[src/rtl/alu_uart_sequencer_if.sv]
// -----------------------------------------------------------------------------
// alu_uart_sequencer_if
// Bundles the UART RX/TX and ALU signals seen by the ALU/UART sequencer.
//   master : sequencer side (drives operands, opcode, TX byte/start, busy, err)
//   slave  : environment side (UART RX, UART TX done, combinational ALU result)
// Signals:
//   i_rx_data / i_rx_valid   received byte and its one-cycle valid pulse
//   i_alu_result             combinational ALU output
//   i_tx_done                one-cycle pulse when TX finished a byte
//   o_alu_data_A/B, o_alu_op operand and opcode registers feeding the ALU
//   o_tx_data / o_tx_start   result byte and its one-cycle send request
//   o_busy / o_err           busy flag and error pulse
// -----------------------------------------------------------------------------
interface alu_uart_sequencer_if #(
  parameter int NB_DATA = 8,
  parameter int NB_OP   = 6
) ();
  logic [NB_DATA-1:0] i_rx_data;
  logic               i_rx_valid;
  logic [NB_DATA-1:0] i_alu_result;
  logic               i_tx_done;
  logic [NB_DATA-1:0] o_alu_data_A;
  logic [NB_DATA-1:0] o_alu_data_B;
  logic [NB_OP-1:0]   o_alu_op;
  logic [NB_DATA-1:0] o_tx_data;
  logic               o_tx_start;
  logic               o_busy;
  logic               o_err;

  modport master (
    input  i_rx_data, i_rx_valid, i_alu_result, i_tx_done,
    output o_alu_data_A, o_alu_data_B, o_alu_op, o_tx_data, o_tx_start,
           o_busy, o_err
  );

  modport slave (
    output i_rx_data, i_rx_valid, i_alu_result, i_tx_done,
    input  o_alu_data_A, o_alu_data_B, o_alu_op, o_tx_data, o_tx_start,
           o_busy, o_err
  );
endinterface

[src/rtl/alu_uart_sequencer.sv]
// -----------------------------------------------------------------------------
// alu_uart_sequencer
// Collects operand A, operand B and opcode as three consecutive UART bytes,
// presents them to the combinational ALU, captures the result and hands it
// to the UART transmitter with a start/done handshake.
// Ports:
//   i_clk    system clock (rising edge)
//   i_reset  synchronous active-high reset
//   bus      alu_uart_sequencer_if.master (RX byte, ALU, TX handshake, flags)
// Optional feature: define ALU_SEQ_TIMEOUT_EN to abandon a frame whose next
// byte does not arrive within TIMEOUT cycles (in WAIT_B / WAIT_OP).
// -----------------------------------------------------------------------------
module alu_uart_sequencer #(
  parameter int NB_DATA = 8,
  parameter int NB_OP   = 6,
  parameter int TIMEOUT = 1_000_000
) (
  input  logic                  i_clk,
  input  logic                  i_reset,
  alu_uart_sequencer_if.master  bus
);

  typedef enum logic [2:0] {
    WAIT_A  = 3'd0,
    WAIT_B  = 3'd1,
    WAIT_OP = 3'd2,
    EXEC    = 3'd3,
    SEND    = 3'd4,
    WAIT_TX = 3'd5
  } state_t;

  state_t             state_r, state_nxt_s;
  logic [NB_DATA-1:0] data_a_r, data_b_r, tx_data_r;
  logic [NB_OP-1:0]   op_r;
  logic               tx_start_r, busy_r, err_r;
  logic               drop_s, expire_s, timeout_hit_s;

`ifdef ALU_SEQ_TIMEOUT_EN
  localparam int CNT_W = $clog2(TIMEOUT + 1);
  logic [CNT_W-1:0] cnt_r;

  // Expiry fires on the idle cycle that would bring the count up to TIMEOUT.
  assign timeout_hit_s = (cnt_r == CNT_W'(TIMEOUT - 1));

  // Inter-byte idle counter: counts only idle cycles inside a partial frame.
  always_ff @(posedge i_clk) begin
    if (i_reset) begin
      cnt_r <= {CNT_W{1'b0}};
    end else if (((state_r == WAIT_B) || (state_r == WAIT_OP)) &&
                 !bus.i_rx_valid && !timeout_hit_s) begin
      cnt_r <= cnt_r + CNT_W'(1);
    end else begin
      cnt_r <= {CNT_W{1'b0}};
    end
  end
`else
  localparam int unused_timeout = TIMEOUT;
  assign timeout_hit_s = 1'b0;
`endif

  // Next-state logic plus drop/expiry detection.
  always_comb begin
    state_nxt_s = state_r;
    drop_s      = 1'b0;
    expire_s    = 1'b0;
    case (state_r)
      WAIT_A: begin
        if (bus.i_rx_valid) state_nxt_s = WAIT_B;
        else                state_nxt_s = WAIT_A;
      end
      WAIT_B: begin
        if (bus.i_rx_valid) begin
          state_nxt_s = WAIT_OP;
        end else if (timeout_hit_s) begin
          state_nxt_s = WAIT_A;
          expire_s    = 1'b1;
        end else begin
          state_nxt_s = WAIT_B;
        end
      end
      WAIT_OP: begin
        if (bus.i_rx_valid) begin
          state_nxt_s = EXEC;
        end else if (timeout_hit_s) begin
          state_nxt_s = WAIT_A;
          expire_s    = 1'b1;
        end else begin
          state_nxt_s = WAIT_OP;
        end
      end
      EXEC: begin
        state_nxt_s = SEND;
        drop_s      = bus.i_rx_valid;
      end
      SEND: begin
        state_nxt_s = WAIT_TX;
        drop_s      = bus.i_rx_valid;
      end
      WAIT_TX: begin
        drop_s = bus.i_rx_valid;
        if (bus.i_tx_done) state_nxt_s = WAIT_A;
        else               state_nxt_s = WAIT_TX;
      end
      default: begin
        state_nxt_s = WAIT_A;
      end
    endcase
  end

  // State and output registers; start is raised for the SEND cycle only.
  always_ff @(posedge i_clk) begin
    if (i_reset) begin
      state_r    <= WAIT_A;
      data_a_r   <= {NB_DATA{1'b0}};
      data_b_r   <= {NB_DATA{1'b0}};
      op_r       <= {NB_OP{1'b0}};
      tx_data_r  <= {NB_DATA{1'b0}};
      tx_start_r <= 1'b0;
      busy_r     <= 1'b0;
      err_r      <= 1'b0;
    end else begin
      state_r <= state_nxt_s;
      if ((state_r == WAIT_A) && bus.i_rx_valid) data_a_r <= bus.i_rx_data;
      if ((state_r == WAIT_B) && bus.i_rx_valid) data_b_r <= bus.i_rx_data;
      if ((state_r == WAIT_OP) && bus.i_rx_valid) op_r <= bus.i_rx_data[NB_OP-1:0];
      if (state_r == EXEC) tx_data_r <= bus.i_alu_result;
      tx_start_r <= (state_r == EXEC);
      busy_r     <= (state_nxt_s == EXEC) || (state_nxt_s == SEND) ||
                    (state_nxt_s == WAIT_TX);
      err_r      <= drop_s || expire_s;
    end
  end

  assign bus.o_alu_data_A = data_a_r;
  assign bus.o_alu_data_B = data_b_r;
  assign bus.o_alu_op     = op_r;
  assign bus.o_tx_data    = tx_data_r;
  assign bus.o_tx_start   = tx_start_r;
  assign bus.o_busy       = busy_r;
  assign bus.o_err        = err_r;

endmodule

[src/flat_wrapper.sv]
// flat-port wrapper written by rule: the top's interface ports become plain ports
module alu_uart_sequencer_flat 
#(
  parameter int NB_DATA = 8,
  parameter int NB_OP   = 6,
  parameter int TIMEOUT = 1_000_000
)
  (i_clk, i_reset, bus_i_rx_data, bus_i_rx_valid, bus_i_alu_result, bus_i_tx_done, bus_o_alu_data_A, bus_o_alu_data_B, bus_o_alu_op, bus_o_tx_data, bus_o_tx_start, bus_o_busy, bus_o_err);
  alu_uart_sequencer_if #(.NB_DATA(NB_DATA), .NB_OP(NB_OP)) bus_i ();
  input  logic i_clk;
  input  logic i_reset;
  input wire logic [$bits(bus_i.i_rx_data)-1:0] bus_i_rx_data;
  input wire logic [$bits(bus_i.i_rx_valid)-1:0] bus_i_rx_valid;
  input wire logic [$bits(bus_i.i_alu_result)-1:0] bus_i_alu_result;
  input wire logic [$bits(bus_i.i_tx_done)-1:0] bus_i_tx_done;
  output wire logic [$bits(bus_i.o_alu_data_A)-1:0] bus_o_alu_data_A;
  output wire logic [$bits(bus_i.o_alu_data_B)-1:0] bus_o_alu_data_B;
  output wire logic [$bits(bus_i.o_alu_op)-1:0] bus_o_alu_op;
  output wire logic [$bits(bus_i.o_tx_data)-1:0] bus_o_tx_data;
  output wire logic [$bits(bus_i.o_tx_start)-1:0] bus_o_tx_start;
  output wire logic [$bits(bus_i.o_busy)-1:0] bus_o_busy;
  output wire logic [$bits(bus_i.o_err)-1:0] bus_o_err;
  assign bus_i.i_rx_data = bus_i_rx_data;
  assign bus_i.i_rx_valid = bus_i_rx_valid;
  assign bus_i.i_alu_result = bus_i_alu_result;
  assign bus_i.i_tx_done = bus_i_tx_done;
  assign bus_o_alu_data_A = bus_i.o_alu_data_A;
  assign bus_o_alu_data_B = bus_i.o_alu_data_B;
  assign bus_o_alu_op = bus_i.o_alu_op;
  assign bus_o_tx_data = bus_i.o_tx_data;
  assign bus_o_tx_start = bus_i.o_tx_start;
  assign bus_o_busy = bus_i.o_busy;
  assign bus_o_err = bus_i.o_err;
  alu_uart_sequencer #(.NB_DATA(NB_DATA), .NB_OP(NB_OP), .TIMEOUT(TIMEOUT)) u_core (.i_clk(i_clk), .i_reset(i_reset), .bus(bus_i));
endmodule
[config.mk]
export PLATFORM = asap7
export DESIGN_NAME = alu_uart_sequencer_flat
export DESIGN_NICKNAME = d
export VERILOG_FILES = /design/src/rtl/alu_uart_sequencer_if.sv /design/src/rtl/alu_uart_sequencer.sv /design/src/flat_wrapper.sv
export SDC_FILE = /design/constraint.sdc
export NUM_CORES = 1
export LEC_CHECK = 0
export ABC_AREA = 1
export ABC_CLOCK_PERIOD_IN_PS = 548
export CAP_MARGIN = 10
export CORE_ASPECT_RATIO = 0.75
export CORE_MARGIN = 0.5
export CORE_UTILIZATION = 45
export CORNER = TC
export DETAILED_ROUTE_END_ITERATION = 8
export DONT_BUFFER_PORTS = 1
export MAX_ROUTING_LAYER = M5
export PLACE_DENSITY = 0.74
export REMOVE_ABC_BUFFERS = 1
export SLEW_MARGIN = 20
export SYNTH_ARGS = -nofsm -noshare
export SYNTH_HDL_FRONTEND = slang
export SYNTH_SLANG_ARGS = --single-unit
[constraint.sdc]
# times in ps, capacitances in fF
create_clock -name i_clk -period 548 [get_ports i_clk]
set_input_delay 27.4 -clock i_clk [delete_from_list [all_inputs] [get_ports i_clk]]
set_output_delay 27.4 -clock i_clk [all_outputs]
set_load 2 [all_outputs]
==> results.sh <==
export IMPL_groute_usage_overall=0.0966
export IMPL_dieWidth_um=9.84
export IMPL_synth_area_leaders="DFFHQNx1, AOI21x1, OAI21x1, NAND2x1, INVx1"
export IMPL_r2r_start="u_core.state_r[1]"
export IMPL_insertion_delay_ps=53
export IMPL_crit_type="flop to flop"
export IMPL_dp_worst_setup_slack_ps=232
export IMPL_final_hold_violation_count=0
export IMPL_end_kind="flop"
export IMPL_cts_sinks=36
export IMPL_arrival_ps=395
export IMPL_clk_path_buf_depth=2
export IMPL_max_cap_violations=0
export IMPL_dr_pass1_iters=2
export IMPL_row_count=24
export IMPL_synth_largest_area_cell="DFFHQNx1"
export IMPL_cts_tree="done"
export IMPL_cp_required_ps=599
export IMPL_period_share=0.626
export IMPL_maxSlewHeadroom=0.366
export IMPL_hp_class="primary input to flop"
export IMPL_syn_to_final_growth_pct=12.3
export IMPL_chipHeight_um=7.63
export IMPL_wl_m3_um=184
export IMPL_viasPerCell=5.77
export IMPL_drc=0
export IMPL_drive_gt1_frac=0.214
export IMPL_grt_pass1_wl_um=695
export IMPL_io_pins=53
export IMPL_io_buffers=0
export IMPL_ys_warn_count=1
export IMPL_status="finished, final reports clean"
export IMPL_m2_length_um=174
export IMPL_crit_path_start_kind="flop"
export IMPL_finalMaxSlewViolations=0
export IMPL_initial_core_util=0.465
export IMPL_power_density_mw_per_mm2=5100
export IMPL_hpwl_um=305
export IMPL_route_m4_wl_um=45
export IMPL_cp_startpoint="u_core.state_r[1]"
export IMPL_cts_setup_buffers=0
export IMPL_n_antenna_cell=0
export IMPL_fin_ws_ps=205
export IMPL_synth_avg_cell_area_um2=0.129
export IMPL_power_mw=0.151
export IMPL_h_tree_depth=2
export IMPL_rsz0062_at_grt="false"
export IMPL_yosysSeqAreaShare=0.398
export IMPL_final_util=0.522
export IMPL_setup_viol=0
export IMPL_overflow=0
export IMPL_hp_start="bus_i_rx_data[2]"
export IMPL_wl_um=426
export IMPL_clk_pin_slew_ps=32
export IMPL_syn_area_um2=26.3
export IMPL_grt_max_degree=34
export IMPL_fmax_mhz=2910
export IMPL_synthCells=204
export IMPL_leakagePower_nw=24.1
export IMPL_clock_skew_ps=4.49
export IMPL_wl_per_cell_um=1.51
export IMPL_stdcell_count=282
export IMPL_place_congestion=0.523
export IMPL_yosys_area_top_type_share=0.398
export IMPL_cts_made_buffers=5
export IMPL_peakVddDrop_mv=1.09
export IMPL_ys_ff_latch=36
export IMPL_worst_pin_slew_ps=203
export IMPL_initialDrtViolationCount=32
export IMPL_dr_total_vias=1626
export IMPL_ys_types=17
export IMPL_period_minus_slack_ps=343
export IMPL_nets=253
export IMPL_ant_nets=0
export IMPL_fin_setup_tns_ps=0
export IMPL_cts_root_buf="BUFx2"
export IMPL_fp_coreArea_um2=56.7
export IMPL_dieArea_um2=75.0
export IMPL_crit_fanout=18
export IMPL_grt_pass1_vias=1570
export IMPL_place_inst=241
[Yosys cell counts, drive strengths merged]
cell / number
NOR3: 1
BUF: 11
AND2: 1
OA21: 1
OR3: 1
DFFHQN: 36
NAND2: 32
OAI21: 31
INV: 42
NOR2: 9
NAND3: 7
AOI21: 32
[final timing paths]
check | end | slack [ps] | cells after the start
max | u_core.bus.o_alu_data_A[7] | 205 | 5
min | u_core.bus.o_alu_data_B[2] | 3 | 3
max reg2reg | u_core.bus.o_alu_data_A[7] | 205 | 5
min reg2reg | u_core.bus.o_tx_data[1] | 72 | 3
[cell usage in the layout, fill, tap and decap left out]
cell type / count
NOR2x2: 2
NAND2x2: 3
INVx2: 2
NOR3x1: 1
NOR2x1: 7
NAND2x1: 29
BUFx2: 40
BUFx4f: 1
DFFHQNx1: 36
NAND3x1: 7
AOI21x1: 32
OAI21x1: 31
OR3x1: 1
INVx1: 40
AND2x2: 1
OA21x2: 1
[flip-flops by register name, summed over array words and instances, names as in the netlist]
name and flops:
u_core.bus.o_alu_data_A 8, u_core.bus.o_alu_data_B 8, u_core.bus.o_tx_data 8, u_core.bus.o_alu_op 6
u_core.state_r 3, u_core.bus.o_busy 1, u_core.bus.o_err 1, u_core.bus.o_tx_start 1
[critical path: stages (launching register included)]
cell	delay, ps
DFFHQNx1	118
NAND2x2	100
NOR2x2	56
NAND2x1	24
AOI21x1	11
BUFx2	27
[timing repair]
| action | CTS | global route |
|---|---|---|
| hold endpoints to repair | 36 | 2 |
| hold buffers | 31 | 2 |
| gates resized for setup | 0 | 0 |
[final cells by class]
| class | instances | area [um2] |
|---|---|---|
| well taps | 48 | 1.40 |
| repair buffers | 33 | 2.41 |
| inverters | 42 | 1.87 |
| multi-input cells | 115 | 12.8 |
| clock buffers | 8 | 0.627 |
| flip-flops and latches | 36 | 10.5 |
| fillers | 329 | 27.1 |
[where the power goes]
part	total [mW]	switching (mW)	leakage (nW)	internal, mW
Sequential	0.0836	0.00219	7.95	0.0814
Combinational	0.0261	0.0188	15.6	0.00724
Clock	0.0411	0.0250	0.614	0.0161
[per-layer routing]
layer / global-route usage / vias to the layer above / part of all wire
M5: 0.0312 / 0 / 0.047
M7: - / - / 0
M2: 0.164 / 813 / 0.41
M4: 0.0381 / 39 / 0.11
M6: - / 0 / 0
M3: 0.134 / 85 / 0.43
M1: - / 689 / -
[kinds of logic (layout without fill, tap and decap cells)]
logic type / count (synthesis) / after routing / synth area share
and+or+nand+nor: 51 / 51 / 0.203
AOI/OAI and AO/OA: 64 / 64 / 0.283
DFF: 36 / 36 / 0.398
buffers and inverters: 53 / 83 / 0.116
[metrics by stage]
step / cell area [um2] / hold WS, ps
final: 29.6 / 2.62
after global routing: 29.6 / 0.0831
after CTS: 29.4 / 1.36
after detailed placement: 26.6 / 24.9
after global placement: 26.6 / 24.9
after floorplan: 25.2 / 22.1
(Power assumes the default switching activity.)
